==> config.mk <==
export PLATFORM = ihp-sg13g2
export DESIGN_NAME = vga_screen_pic_pipe_flat
export DESIGN_NICKNAME = d
export VERILOG_FILES = /design/src/rtl/vga_screen_pic_pipe_if.sv /design/src/rtl/vga_screen_pic_pipe.sv /design/src/flat_wrapper.sv
export SDC_FILE = /design/constraint.sdc
export NUM_CORES = 1
export LEC_CHECK = 0
export BUFFER_PORTS_ARGS = -buffer_cell sg13g2_buf_2
export CORE_MARGIN = 20
export CORE_UTILIZATION = 59
export CTS_CLUSTER_SIZE = 8
export DETAILED_ROUTE_END_ITERATION = 10
export GPL_TIMING_DRIVEN = 0
export PLACE_DENSITY = 0.91
export SYNTH_ARGS = -nofsm -noshare
export SYNTH_HDL_FRONTEND = slang
export SYNTH_SLANG_ARGS = --single-unit
==> constraint.sdc <==
create_clock -name clk -period 2.2 [get_ports clk]
set_input_delay 0.11 -clock clk [delete_from_list [all_inputs] [get_ports clk]]
set_output_delay 0.11 -clock clk [all_outputs]
set_load 0.01 [all_outputs]
==> src/rtl/vga_screen_pic_pipe_if.sv <==
// Pixel/game-state bundle into the colour pipeline and the coloured pixel out of it.
// Latency n/a; no backpressure, one pixel per clock.
interface vga_screen_pic_pipe_if #(
    parameter int N_OBS = 10
);
    logic                  pix_valid;
    logic                  frame_start;
    logic [9:0]            pix_x;
    logic [8:0]            pix_y;
    logic                  hsync_in;
    logic                  vsync_in;
    logic [1:0]            gamemode;
    logic [8:0]            player_y;
    logic [N_OBS*20-1:0]   obstacle_x;
    logic [N_OBS*18-1:0]   obstacle_y;
    logic [11:0]           rgb;
    logic                  rgb_valid;
    logic                  hsync_out;
    logic                  vsync_out;
`ifdef VGA_COLLIDE_DETECT_EN
    logic                  collide;
`endif

    modport master (
        output pix_valid, frame_start, pix_x, pix_y, hsync_in, vsync_in,
        output gamemode, player_y, obstacle_x, obstacle_y,
`ifdef VGA_COLLIDE_DETECT_EN
        input  collide,
`endif
        input  rgb, rgb_valid, hsync_out, vsync_out
    );

    modport slave (
        input  pix_valid, frame_start, pix_x, pix_y, hsync_in, vsync_in,
        input  gamemode, player_y, obstacle_x, obstacle_y,
`ifdef VGA_COLLIDE_DETECT_EN
        output collide,
`endif
        output rgb, rgb_valid, hsync_out, vsync_out
    );
endinterface

==> src/rtl/vga_screen_pic_pipe.sv <==
// Pixel colour pipeline from per-frame shadowed game state; VGA_COLLIDE_DETECT_EN adds a collide output.
// Latency 2 clk, 1 pixel/clk, no backpressure (never stalls).
module vga_screen_pic_pipe #(
    parameter int          N_OBS        = 10,
    parameter int          PLAYER_X     = 160,
    parameter int          PLAYER_SIZE  = 40,
    parameter int          BLINK_FRAMES = 30,
    parameter logic [11:0] C_PLAYER     = 12'h00F,
    parameter logic [11:0] C_OBS        = 12'hF70
) (
    input  logic                    clk,
    input  logic                    rst,
    vga_screen_pic_pipe_if.slave    bus
);
    localparam logic [10:0] PX_LO = 11'(PLAYER_X);
    localparam logic [10:0] PX_HI = 11'(PLAYER_X + PLAYER_SIZE);
    localparam int          CW    = $clog2(BLINK_FRAMES + 1);
    localparam logic [CW-1:0] CNT_LAST = CW'(BLINK_FRAMES - 1);

    logic [1:0]          sh_mode;
    logic [8:0]          sh_py;
    logic [N_OBS*20-1:0] sh_ox;
    logic [N_OBS*18-1:0] sh_oy;
    logic [CW-1:0]       frame_cnt;
    logic                blink_phase;

    logic [8:0]          eff_py;
    logic [N_OBS*20-1:0] eff_ox;
    logic [N_OBS*18-1:0] eff_oy;
    logic [9:0]          py_end;
    logic                player_hit_c;
    logic                obs_hit_c;

    logic                s1_valid, s1_hs, s1_vs, s1_player, s1_obs;
    logic [11:0]         colour_c;
    logic [11:0]         rgb_q;
    logic                rgb_valid_q, hsync_q, vsync_q;

    function automatic logic slot_hit(input logic [9:0] x, input logic [8:0] y,
                                      input logic [9:0] l, input logic [9:0] r,
                                      input logic [8:0] t, input logic [8:0] b);
        return !((l == r) && (t == b)) && (x >= l) && (x < r) && (y >= t) && (y < b);
    endfunction

    // The frame_start pixel must already see the state being latched on this edge.
    assign eff_py = bus.frame_start ? bus.player_y   : sh_py;
    assign eff_ox = bus.frame_start ? bus.obstacle_x : sh_ox;
    assign eff_oy = bus.frame_start ? bus.obstacle_y : sh_oy;
    assign py_end = {1'b0, eff_py} + 10'(PLAYER_SIZE);

    always_comb begin
        player_hit_c = ({1'b0, bus.pix_x} >= PX_LO) && ({1'b0, bus.pix_x} < PX_HI) &&
                       (bus.pix_y >= eff_py) && ({1'b0, bus.pix_y} < py_end);
        obs_hit_c = 1'b0;
        for (int i = 0; i < N_OBS; i++) begin
            if (slot_hit(bus.pix_x, bus.pix_y,
                         eff_ox[i*20 +: 10], eff_ox[i*20+10 +: 10],
                         eff_oy[i*18 +: 9],  eff_oy[i*18+9 +: 9]))
                obs_hit_c = 1'b1;
        end
    end

    always_ff @(posedge clk) begin
        if (rst) begin
            sh_mode     <= 2'b00;
            sh_py       <= '0;
            sh_ox       <= '0;
            sh_oy       <= '0;
            frame_cnt   <= '0;
            blink_phase <= 1'b0;
        end else if (bus.frame_start) begin
            sh_mode <= bus.gamemode;
            sh_py   <= bus.player_y;
            sh_ox   <= bus.obstacle_x;
            sh_oy   <= bus.obstacle_y;
            if (frame_cnt == CNT_LAST) begin
                frame_cnt   <= '0;
                blink_phase <= ~blink_phase;
            end else begin
                frame_cnt <= frame_cnt + 1'b1;
            end
        end
    end

    always_ff @(posedge clk) begin
        if (rst) begin
            s1_valid  <= 1'b0;
            s1_hs     <= 1'b0;
            s1_vs     <= 1'b0;
            s1_player <= 1'b0;
            s1_obs    <= 1'b0;
        end else begin
            s1_valid  <= bus.pix_valid;
            s1_hs     <= bus.hsync_in;
            s1_vs     <= bus.vsync_in;
            s1_player <= player_hit_c;
            s1_obs    <= obs_hit_c;
        end
    end

    // Shadow mode and blink phase already hold this frame's values when its pixels reach stage 2.
    always_comb begin
        unique case (sh_mode)
            2'b00:   colour_c = 12'hCCF;
            2'b01:   colour_c = 12'h0F0;
            2'b10:   colour_c = 12'hFF0;
            default: colour_c = blink_phase ? 12'h000 : 12'hF00;
        endcase
        if (s1_obs)
            colour_c = C_OBS;
        if (s1_player && !((sh_mode == 2'b10) && blink_phase))
            colour_c = C_PLAYER;
    end

    always_ff @(posedge clk) begin
        if (rst) begin
            rgb_q       <= '0;
            rgb_valid_q <= 1'b0;
            hsync_q     <= 1'b0;
            vsync_q     <= 1'b0;
        end else begin
            rgb_q       <= s1_valid ? colour_c : 12'h000;
            rgb_valid_q <= s1_valid;
            hsync_q     <= s1_hs;
            vsync_q     <= s1_vs;
        end
    end

    assign bus.rgb       = rgb_q;
    assign bus.rgb_valid = rgb_valid_q;
    assign bus.hsync_out = hsync_q;
    assign bus.vsync_out = vsync_q;

`ifdef VGA_COLLIDE_DETECT_EN
    logic collide_flag;
    logic collide_q;
    logic hit_now;

    assign hit_now = s1_player && s1_obs && s1_valid;

    always_ff @(posedge clk) begin
        if (rst) begin
            collide_flag <= 1'b0;
            collide_q    <= 1'b0;
        end else if (bus.frame_start) begin
            collide_q    <= collide_flag;
            collide_flag <= hit_now;
        end else begin
            collide_flag <= collide_flag | hit_now;
        end
    end

    assign bus.collide = collide_q;
`endif
endmodule

==> src/flat_wrapper.sv <==
// flat-port wrapper written by rule: the top's interface ports become plain ports
module vga_screen_pic_pipe_flat 
#(
    parameter int          N_OBS        = 10,
    parameter int          PLAYER_X     = 160,
    parameter int          PLAYER_SIZE  = 40,
    parameter int          BLINK_FRAMES = 30,
    parameter logic [11:0] C_PLAYER     = 12'h00F,
    parameter logic [11:0] C_OBS        = 12'hF70
)
  (clk, rst, bus_pix_valid, bus_frame_start, bus_pix_x, bus_pix_y, bus_hsync_in, bus_vsync_in, bus_gamemode, bus_player_y, bus_obstacle_x, bus_obstacle_y, bus_rgb, bus_rgb_valid, bus_hsync_out, bus_vsync_out);
  vga_screen_pic_pipe_if #(.N_OBS(N_OBS)) bus_i ();
  input  logic clk;
  input  logic rst;
  input wire logic [$bits(bus_i.pix_valid)-1:0] bus_pix_valid;
  input wire logic [$bits(bus_i.frame_start)-1:0] bus_frame_start;
  input wire logic [$bits(bus_i.pix_x)-1:0] bus_pix_x;
  input wire logic [$bits(bus_i.pix_y)-1:0] bus_pix_y;
  input wire logic [$bits(bus_i.hsync_in)-1:0] bus_hsync_in;
  input wire logic [$bits(bus_i.vsync_in)-1:0] bus_vsync_in;
  input wire logic [$bits(bus_i.gamemode)-1:0] bus_gamemode;
  input wire logic [$bits(bus_i.player_y)-1:0] bus_player_y;
  input wire logic [$bits(bus_i.obstacle_x)-1:0] bus_obstacle_x;
  input wire logic [$bits(bus_i.obstacle_y)-1:0] bus_obstacle_y;
  output wire logic [$bits(bus_i.rgb)-1:0] bus_rgb;
  output wire logic [$bits(bus_i.rgb_valid)-1:0] bus_rgb_valid;
  output wire logic [$bits(bus_i.hsync_out)-1:0] bus_hsync_out;
  output wire logic [$bits(bus_i.vsync_out)-1:0] bus_vsync_out;
  assign bus_i.pix_valid = bus_pix_valid;
  assign bus_i.frame_start = bus_frame_start;
  assign bus_i.pix_x = bus_pix_x;
  assign bus_i.pix_y = bus_pix_y;
  assign bus_i.hsync_in = bus_hsync_in;
  assign bus_i.vsync_in = bus_vsync_in;
  assign bus_i.gamemode = bus_gamemode;
  assign bus_i.player_y = bus_player_y;
  assign bus_i.obstacle_x = bus_obstacle_x;
  assign bus_i.obstacle_y = bus_obstacle_y;
  assign bus_rgb = bus_i.rgb;
  assign bus_rgb_valid = bus_i.rgb_valid;
  assign bus_hsync_out = bus_i.hsync_out;
  assign bus_vsync_out = bus_i.vsync_out;
  vga_screen_pic_pipe #(.N_OBS(N_OBS), .PLAYER_X(PLAYER_X), .PLAYER_SIZE(PLAYER_SIZE), .BLINK_FRAMES(BLINK_FRAMES), .C_PLAYER(C_PLAYER), .C_OBS(C_OBS)) u_core (.clk(clk), .rst(rst), .bus(bus_i));
endmodule
==> results of run 1 <==
cell usage in the layout (no fill, tap or decap), drive strengths merged, types with 24 or more instances in the layout:
cell and instances:
and2 163, nor3 82, dfrbpq 411, buf 1020, nor2b 234, nor4 65, a21o 45, nand3 70
or2 52, o21ai 177, xnor2 163, a21oi 245, nand2 168, a22oi 115, nand4 66, inv 108
xor2 147, nand2b 24, nor2 353, tiehi 411, a221oi 72, mux2 277
area by class of cell:
| cell class | instances | share of cell area |
|---|---|---|
| Buffer | 324 | 0.0600 |
| Tie cell | 411 | 0.0452 |
| Inverter | 108 | 0.00919 |
| Sequential cell | 411 | 0.305 |
| Multi-Input combinational cell | 2574 | 0.428 |
| Timing Repair Buffer | 641 | 0.107 |
| Clock buffer | 66 | 0.0454 |
power breakdown:
part	internal, mW	switching (mW)
clock network	4.36	2.50
registers	10.6	0.154
logic	1.68	2.57
flip-flops by register name, indices dropped and copies added (netlist names), 2 cells and up:
register,flops
u_core.bus.rgb,6
u_core.frame_cnt,5
u_core.sh_mode,2
u_core.sh_ox,200
u_core.sh_oy,180
u_core.sh_py,9
tightest hold or removal path: stages:
cell and delay [ns]:
buf_2 0.08, nand2_1 0.07, a21oi_1 0.06
cell families (layout without fill, tap and decap cells):
logic type	after synthesis	in the layout	share of synthesized area
AOI/OAI and AO/OA	654	654	0.131
buffers and inverters	432	1139	0.0777
muxes	277	277	0.0963
xor gates and xnor gates	310	310	0.0861
and+or+nand+nor	1333	1333	0.223
other	1	411	0.000139
DFF	411	411	0.385
worst paths after layout:
path                      start                    to  slack, ns  depth (start not counted)
max                bus_pix_x[5]         u_core.s1_obs      -0.24                         12
min          bus_obstacle_x[91]      u_core.sh_ox[91]       0.05                          3
max reg2reg    u_core.sh_ox[81]         u_core.s1_obs       0.11                         11
min reg2reg        u_core.s1_hs  u_core.bus.hsync_out       0.26                          1
metal layers:
layer | up-vias | wire, µm | track usage
Metal1 | 13869 | - | -
Metal2 | 15209 | 76000 | 0.496
Metal3 | 4716 | 91200 | 0.393
Metal4 | 1247 | 50800 | 0.123
Metal5 | - | 12700 | 0.0196
repair_timing:
item                                   4_1_cts  5_1_grt
pin swaps                                   26       27
resized for setup                          291       55
setup buffers                               19        9
endpoints found under the hold margin       12        0
setup endpoints to repair                  252        2
hold buffers                                11        0
==> impl_metrics.env, run 1 <==
export IMPL_start_kind="input port"
export IMPL_worstSkewPairLatency_ns=0.30
export IMPL_route_detailed_drc=0
export IMPL_routabilityCongestion=0.678
export IMPL_antenna_found_initial=1
export IMPL_end_kind="flip-flop"
export IMPL_violations="negative setup slack"
export IMPL_avgSynthCellArea_um2=15.3
export IMPL_peakVddDrop_mv=8.59
export IMPL_n_tap_cell=0
export IMPL_period_share=1.11
export IMPL_drtIter0Drc=5951
export IMPL_antenna_cells=0
export IMPL_place_hpwl_mm=179
export IMPL_syn_inst=3418
export IMPL_start_util=0.596
export IMPL_die_h_um=338
export IMPL_finalCoreUtilization=0.753
export IMPL_synth_top_area_share=0.385
export IMPL_fin_total_pwr_mw=21.9
export IMPL_drv_fanout=0
export IMPL_leakagePower_nw=1910
export IMPL_slew_violations=0
export IMPL_finalSetupTns_ns=-0.351
export IMPL_numCtsBuffers=61
export IMPL_multi_input_area_um2=28200
export IMPL_core_area_um2=87600
export IMPL_crit_slowest_cell="buf_1"
export IMPL_cts_tree="done"
export IMPL_synthTopCellsByArea="dfrbpq_1 39%, mux2_1 9.6%, nor2_1 4.9%"
export IMPL_synth_common_cells="411 x dfrbpq_1, 352 x nor2_1, 275 x mux2_1"
export IMPL_yosysTopAreaCell="dfrbpq_1"
export IMPL_stdcell_count=4535
export IMPL_htreeDepth=3
export IMPL_dp_slack_ns=-3.32
export IMPL_die_area_um2=114000
export IMPL_ys_flop_type="dfrbpq_1"
export IMPL_wire_per_inst_um=50.9
export IMPL_rows=78
export IMPL_crit_top_cell="buf_2"
export IMPL_netlist_area_um2=52200
export IMPL_max_freq_mhz=410
export IMPL_cts_num_sinks=411
export IMPL_power_density_nw_per_um2=331
export IMPL_post_synth_top_count_cell="dfrbpq_1"
export IMPL_die_x_um=338
export IMPL_cp_arrival_ns=2.60
export IMPL_cpLargestDelayFamily="buffers and inverters"
export IMPL_io_buffers=407
export IMPL_clock_skew_ns=0.00568
export IMPL_status="finished with violations"
export IMPL_cts_path_max_buffers=3
export IMPL_ios=431
export IMPL_routed_wl_mm=231
export IMPL_crit_fanout=8
export IMPL_clockRootBuffer="buf_16"
export IMPL_synth_seq_area_share=0.385
export IMPL_grt_usage=0.253
export IMPL_first_pass_iters=7
export IMPL_critical_path_class="in -> reg"
export IMPL_cap_violations=0
export IMPL_syn_to_final_growth_pct=26.3
export IMPL_cp_num_buf_inv=6
export IMPL_dp_cells=4432
export IMPL_gr_total_overflow=0
export IMPL_grt_start_max_net_pins=9
export IMPL_vias_per_cell=7.73
export IMPL_seqCellArea_um2=20100
export IMPL_whs_ns=0.0478
export IMPL_hold_path_class="in -> reg"
export IMPL_worstMarginPinSlew_ns=0.519
export IMPL_finalCriticalPeriod_ns=2.44
export IMPL_worstPathCellList="buf_1 > inv_1 > buf_2 > buf_2 > buf_1 > buf_2 > a221oi_1 > nor2_1 > or4_1 > nand4_1 > nor4_2 > a21oi_2"
export IMPL_path_clk_slew_ns=0.03
export IMPL_placed_area_um2=60300
export IMPL_synth_distinct_cells=36
export IMPL_grt_pass1_vias=30995
export IMPL_design_area_um2=66000
export IMPL_yosys_warnings=1
export IMPL_required_ns=2.37
export IMPL_max_slew_margin=0.793
export IMPL_grt_pass1_wl_mm=301
export IMPL_detail_route_antenna_nets=0
export IMPL_fin_ws_ns=-0.237
export IMPL_via_count=35041
export IMPL_ys_ff_latch=411
export IMPL_hold_viol_final=0
export IMPL_setup_violations=2
export IMPL_nFillCells=3507
export IMPL_finalNetCount=4948
export IMPL_drive_gt1_frac=0.173
export IMPL_slowest_delay_ns=0.30
(Power assumes the default switching activity.)
==> run 2: changes to the inputs <==
clock period = 2.8 ns   (was 2.2 ns; I/O delays follow)
==> impl_metrics.env, run 2 (synthesis results as in run 1) <==
export IMPL_wl_metal4_mm=47.3
export IMPL_cap_violations=0
export IMPL_peakVddDrop_mv=7.51
export IMPL_place_hpwl_mm=179
export IMPL_io_buffers=407
export IMPL_min_from="bus_obstacle_x[70]"
export IMPL_routabilityCongestion=0.678
export IMPL_grt_pass1_wl_mm=292
export IMPL_fin_ws_ns=-0.146
export IMPL_setup_violations=2
export IMPL_grt_start_max_net_pins=9
export IMPL_cts_path_max_buffers=3
export IMPL_hold_path_class="in -> reg"
export IMPL_slew_violations=0
export IMPL_path_clk_slew_ns=0.03
export IMPL_crit_fanout=8
export IMPL_gr_total_overflow=0
export IMPL_start_util=0.596
export IMPL_numCtsBuffers=61
export IMPL_cts_tree="done"
export IMPL_finalCriticalPeriod_ns=2.95
export IMPL_grt_usage=0.246
export IMPL_netSwitchingFraction=0.237
export IMPL_clockRootBuffer="buf_16"
export IMPL_end_kind="flip-flop"
export IMPL_cp_startpoint="bus_frame_start"
export IMPL_wire_per_inst_um=49.6
export IMPL_clock_skew_ns=0.00624
export IMPL_final_common_cell="buf_2"
export IMPL_nFillCells=3826
export IMPL_syn_to_final_growth_pct=22.5
export IMPL_route_detailed_drc=0
export IMPL_grt_pass1_vias=30218
export IMPL_power_switching_mw=4.02
export IMPL_detail_route_antenna_nets=0
export IMPL_sequentialPowerShare=0.497
export IMPL_max_freq_mhz=339
export IMPL_cts_num_sinks=411
export IMPL_status="finished with violations"
export IMPL_combinationalPowerShare=0.185
export IMPL_top_register="u_core.sh_ox"
export IMPL_via_count=33800
export IMPL_n_tap_cell=0
export IMPL_worstMarginPinSlew_ns=0.727
export IMPL_drv_fanout=0
export IMPL_leakagePower_nw=1940
export IMPL_p_int_mw=12.9
export IMPL_die_area_um2=114000
export IMPL_largest_register_ffs=200
export IMPL_antenna_cells=0
export IMPL_power_density_nw_per_um2=265
export IMPL_start_kind="input port"
export IMPL_die_h_um=338
export IMPL_drtIter0Drc=5412
export IMPL_critical_path_class="in -> reg"
export IMPL_dp_slack_ns=-2.75
export IMPL_finalNetCount=4916
export IMPL_finalCoreUtilization=0.730
export IMPL_ios=431
export IMPL_die_x_um=338
export IMPL_cp_arrival_ns=3.11
export IMPL_antenna_found_initial=0
export IMPL_drive_gt1_frac=0.157
export IMPL_biggestRegsByFlops="u_core.sh_ox (200), u_core.sh_oy (180), u_core.sh_py (9)"
export IMPL_wl_metal3_mm=91.1
export IMPL_r2r_start="u_core.sh_ox[81]"
export IMPL_rows=78
export IMPL_hold_viol_final=0
export IMPL_rsz0062_at_grt="false"
export IMPL_core_area_um2=87600
export IMPL_wl_metal2_mm=74.5
export IMPL_first_pass_iters=7
export IMPL_p_clk_frac=0.318
export IMPL_routed_wl_mm=223
export IMPL_worstSkewPairLatency_ns=0.30
export IMPL_most_common_layout_cells="484 x buf_2, 411 x dfrbpq_1, 411 x tiehi, 352 x nor2_1, 331 x buf_1"
export IMPL_period_share=1.05
export IMPL_vias_per_cell=7.51
export IMPL_required_ns=2.96
export IMPL_max_slew_margin=0.710
export IMPL_violations="negative setup slack"
export IMPL_dr_max_layer_used="Metal5"
export IMPL_htreeDepth=3
-- run 2: cell count changes in the layout (fill, tap and decap cells not counted), moves of 7 or more --
cell	change
buf_1	+28
buf_16	-35
a21oi_2	-7
a21oi_1	+7
buf_2	-17
buf_4	+16
buf_8	-18
-- run 2: area by class of cell --
class / instances / area (µm²) / area share
clock buffers: 66 / 2990 / 0.0468
repair buffers: 609 / 5700 / 0.0890
tie cells: 411 / 2980 / 0.0466
plain buffers: 324 / 3510 / 0.0548
flip-flops and latches: 411 / 20100 / 0.315
inverters: 108 / 593 / 0.00927
multi-input cells: 2574 / 28100 / 0.439
-- run 2: metrics by stage --
| step | instances | total power [mW] | instance area, µm² | hold WS (ns) | setup TNS, ns |
|---|---|---|---|---|---|
| 6_report | 4503 | 17.0 | 64000 | 0.0532 | -0.179 |
| 5_1_grt | 4503 | 17.1 | 64000 | 0.00530 | 0 |
| 4_1_cts | 4503 | 16.6 | 63800 | 0.00722 | 0 |
| 3_5_place_dp | 4432 | 11.3 | 60300 | 0.251 | -172.67 |
| 3_3_place_gp | 4235 | 11.1 | 58900 | 0.248 | 0 |
| 2_1_floorplan | 3828 | 10.2 | 55200 | 0.230 | 0 |
-- run 2: final timing paths --
check	to	slack (ns)	depth (start not counted)
worst max-delay path	u_core.s1_obs	-0.15	20
worst min-delay path	u_core.sh_ox[70]	0.05	3
worst max register to register	u_core.s1_obs	0.69	11
worst min register to register	u_core.bus.hsync_out	0.26	1
-- run 2: repair_timing --
action	4_1_cts	5_1_grt
setup endpoints to repair	141	2
gates resized for setup	111	24
setup buffers	0	0
pin swaps	5	7
hold buffers	5	0
endpoints found under the hold margin	5	0
-- run 2: power by group through the flow --
stage | clock (mW) | combinational [mW] | sequential [mW]
3_5_place_dp | 0 | 2.85 | 8.49
6_report | 5.39 | 3.14 | 8.44
5_1_grt | 5.46 | 3.19 | 8.45
2_1_floorplan | 0 | 1.70 | 8.46
4_1_cts | 5.26 | 2.91 | 8.43
3_3_place_gp | 0 | 2.65 | 8.47
-- run 2: routing by layer --
metal | global-route usage | vias up
Metal2 | 0.488 | 14783
Metal4 | 0.110 | 930
Metal3 | 0.391 | 4293
Metal5 | 0.0157 | -
Metal1 | - | 13794
-- run 2: worst max-delay path: stages --
cell,delay (ns)
buf_16,0.05
buf_8,0.11
buf_16,0.10
buf_4,0.18
buf_8,0.14
buf_8,0.13
buf_8,0.11
buf_4,0.17
buf_4,0.19
buf_8,0.14
buf_4,0.15
buf_4,0.19
and2_1,0.12
a21oi_1,0.07
nand3_1,0.09
nand4_1,0.18
nand4_1,0.18
nand4_1,0.30
nor4_2,0.22
a21oi_2,0.12
==> run 3: changes to the inputs <==
CORE_ASPECT_RATIO = 0.5   (was default)
==> impl_metrics.env, run 3 (synthesis results as in run 1) <==
export IMPL_grt_pass1_wl_mm=303
export IMPL_placed_area_um2=60300
export IMPL_worstMarginPinSlew_ns=0.703
export IMPL_antenna_cells=0
export IMPL_sequentialPowerShare=0.494
export IMPL_max_slew_margin=0.720
export IMPL_grt_usage=0.251
export IMPL_cts_path_max_buffers=3
export IMPL_dr_max_layer_used="Metal5"
export IMPL_drive_gt1_frac=0.157
export IMPL_drtIter0Drc=5245
export IMPL_routabilityCongestion=0.699
export IMPL_place_hpwl_mm=187
export IMPL_biggestRegsByFlops="u_core.sh_ox (200), u_core.sh_oy (180), u_core.sh_py (9)"
export IMPL_syn_to_final_growth_pct=22.5
export IMPL_first_pass_iters=8
export IMPL_clockRootBuffer="buf_16"
export IMPL_fin_total_pwr_mw=17.1
export IMPL_io_buffers=407
export IMPL_required_ns=2.94
export IMPL_crit_slowest_cell="buf_1"
export IMPL_nFillCells=3540
export IMPL_leakagePower_nw=1860
export IMPL_max_freq_mhz=309
export IMPL_drv_fanout=0
export IMPL_power_switching_mw=4.12
export IMPL_critical_path_class="in -> reg"
export IMPL_cp_startpoint="bus_pix_x[0]"
export IMPL_antenna_found_initial=0
export IMPL_r2r_end="u_core.s1_obs"
export IMPL_ios=431
export IMPL_grt_pass1_vias=30915
export IMPL_final_common_cell="buf_2"
export IMPL_design_area_um2=64000
export IMPL_slew_violations=0
export IMPL_die_area_um2=115000
export IMPL_grt_start_max_net_pins=9
export IMPL_start_kind="input port"
export IMPL_start_util=0.609
export IMPL_die_h_um=250
export IMPL_path_clk_slew_ns=0.03
export IMPL_vias_per_cell=7.63
export IMPL_power_density_nw_per_um2=267
export IMPL_clock_skew_ns=0.00910
export IMPL_end_kind="flip-flop"
export IMPL_finalNetCount=4917
export IMPL_dp_slack_ns=-2.81
export IMPL_wl_metal2_mm=76.4
export IMPL_routed_wl_mm=233
export IMPL_wire_per_inst_um=51.7
export IMPL_rrSetupSlack_ns=0.17
export IMPL_route_detailed_drc=0
export IMPL_period_share=1.16
export IMPL_wl_metal3_mm=84.5
export IMPL_setup_violations=2
export IMPL_combinationalPowerShare=0.189
export IMPL_slowest_delay_ns=0.40
export IMPL_hold_viol_final=0
export IMPL_numCtsBuffers=61
export IMPL_n_tap_cell=0
export IMPL_cts_tree="done"
export IMPL_violations="negative setup slack"
export IMPL_cap_violations=0
export IMPL_p_int_mw=12.9
export IMPL_wl_metal4_mm=46.2
export IMPL_cts_num_sinks=411
export IMPL_p_clk_frac=0.316
export IMPL_rows=54
export IMPL_finalCoreUtilization=0.746
export IMPL_worstPathCellList="buf_2 > buf_4 > buf_1 > inv_1 > buf_2 > buf_2 > buf_1 > and2_1 > nand3_1 > nand4_1 > o21ai_1 > a221oi_1 > nand4_1 > nand4_1 > nor4_2 > a21oi_2"
export IMPL_largest_register_ffs=200
export IMPL_worstSkewPairLatency_ns=0.30
export IMPL_postCtsSetupBuffers=0
export IMPL_crit_fanout=8
export IMPL_peakVddDrop_mv=8.50
export IMPL_top_register="u_core.sh_ox"
export IMPL_die_x_um=461
export IMPL_hold_path_class="in -> reg"
export IMPL_gr_total_overflow=0
export IMPL_finalCriticalPeriod_ns=3.24
export IMPL_via_count=34351
export IMPL_netSwitchingFraction=0.241
export IMPL_r2r_start="u_core.sh_oy[40]"
export IMPL_cp_arrival_ns=3.38
export IMPL_core_area_um2=85800
export IMPL_r2r_cells=11
export IMPL_fin_ws_ns=-0.435
export IMPL_finalSetupTns_ns=-0.674
export IMPL_crit_end="u_core.s1_obs"
export IMPL_htreeDepth=3
export IMPL_status="finished with violations"
export IMPL_rsz0062_at_grt="false"
export IMPL_detail_route_antenna_nets=0
export IMPL_most_common_layout_cells="489 x buf_2, 411 x dfrbpq_1, 411 x tiehi, 352 x nor2_1, 329 x buf_1"
-- run 3: changes by cell type in the layout (fill, tap and decap cells not counted), sizes merged --
cell,delta
dlygate4sd3,+1
-- run 3: power groups by stage --
stage / sequential, mW / clock [mW] / combinational (mW)
final: 8.44 / 5.40 / 3.23
after global routing: 8.45 / 5.47 / 3.22
after CTS: 8.43 / 5.26 / 2.99
after detailed placement: 8.49 / 0 / 2.91
after global placement: 8.47 / 0 / 2.67
after floorplan: 8.46 / 0 / 1.70
-- run 3: critical path: cells and delay by family --
kind,cells,cell delay [ns]
AOI/OAI and AO/OA,3,0.58
and+or+nand+nor,6,1.10
buffers and inverters,7,1.53
-- run 3: area by class of cell --
cell class                      instances  area, µm²  area share
Sequential cell                       411      20100       0.315
Timing Repair Buffer                  610       5700      0.0891
Inverter                              108        593     0.00927
Buffer                                324       3510      0.0548
Tie cell                              411       2980      0.0466
Multi-Input combinational cell       2574      28100       0.439
Clock buffer                           66       2990      0.0468
-- run 3: through the flow --
| stage | instances | hold slack (ns) |
|---|---|---|
| floorplan | 3828 | 0.230 |
| global placement | 4235 | 0.249 |
| detailed placement | 4432 | 0.253 |
| CTS | 4504 | 0.000889 |
| global route | 4504 | 0.00979 |
| finish | 4504 | 0.0643 |
-- run 3: worst min path at each step --
stage | from | end | slack, ns | cells after the start
after floorplan | bus_hsync_in | u_core.s1_hs | 0.23 | 1
after global placement | u_core.s1_hs | u_core.bus.hsync_out | 0.25 | 1
after detailed placement | u_core.s1_vs | u_core.bus.vsync_out | 0.25 | 1
after CTS | bus_obstacle_x[90] | u_core.sh_ox[90] | 0.0009 | 3
after global routing | bus_obstacle_x[90] | u_core.sh_ox[90] | 0.01 | 3
final | bus_obstacle_x[92] | u_core.sh_ox[92] | 0.06 | 3
-- run 3: layer usage --
metal,global-route usage,up-vias
Metal1,-,13788
Metal2,0.472,14610
Metal3,0.352,4561
Metal4,0.122,1392
Metal5,0.0783,-
-- run 3: timing repair --
item / 4_1_cts / 5_1_grt
setup endpoints to repair: 121 / 5
hold endpoints to repair: 6 / 0
resized for setup: 129 / 6
hold buffers: 6 / 0
pin swaps: 11 / 0
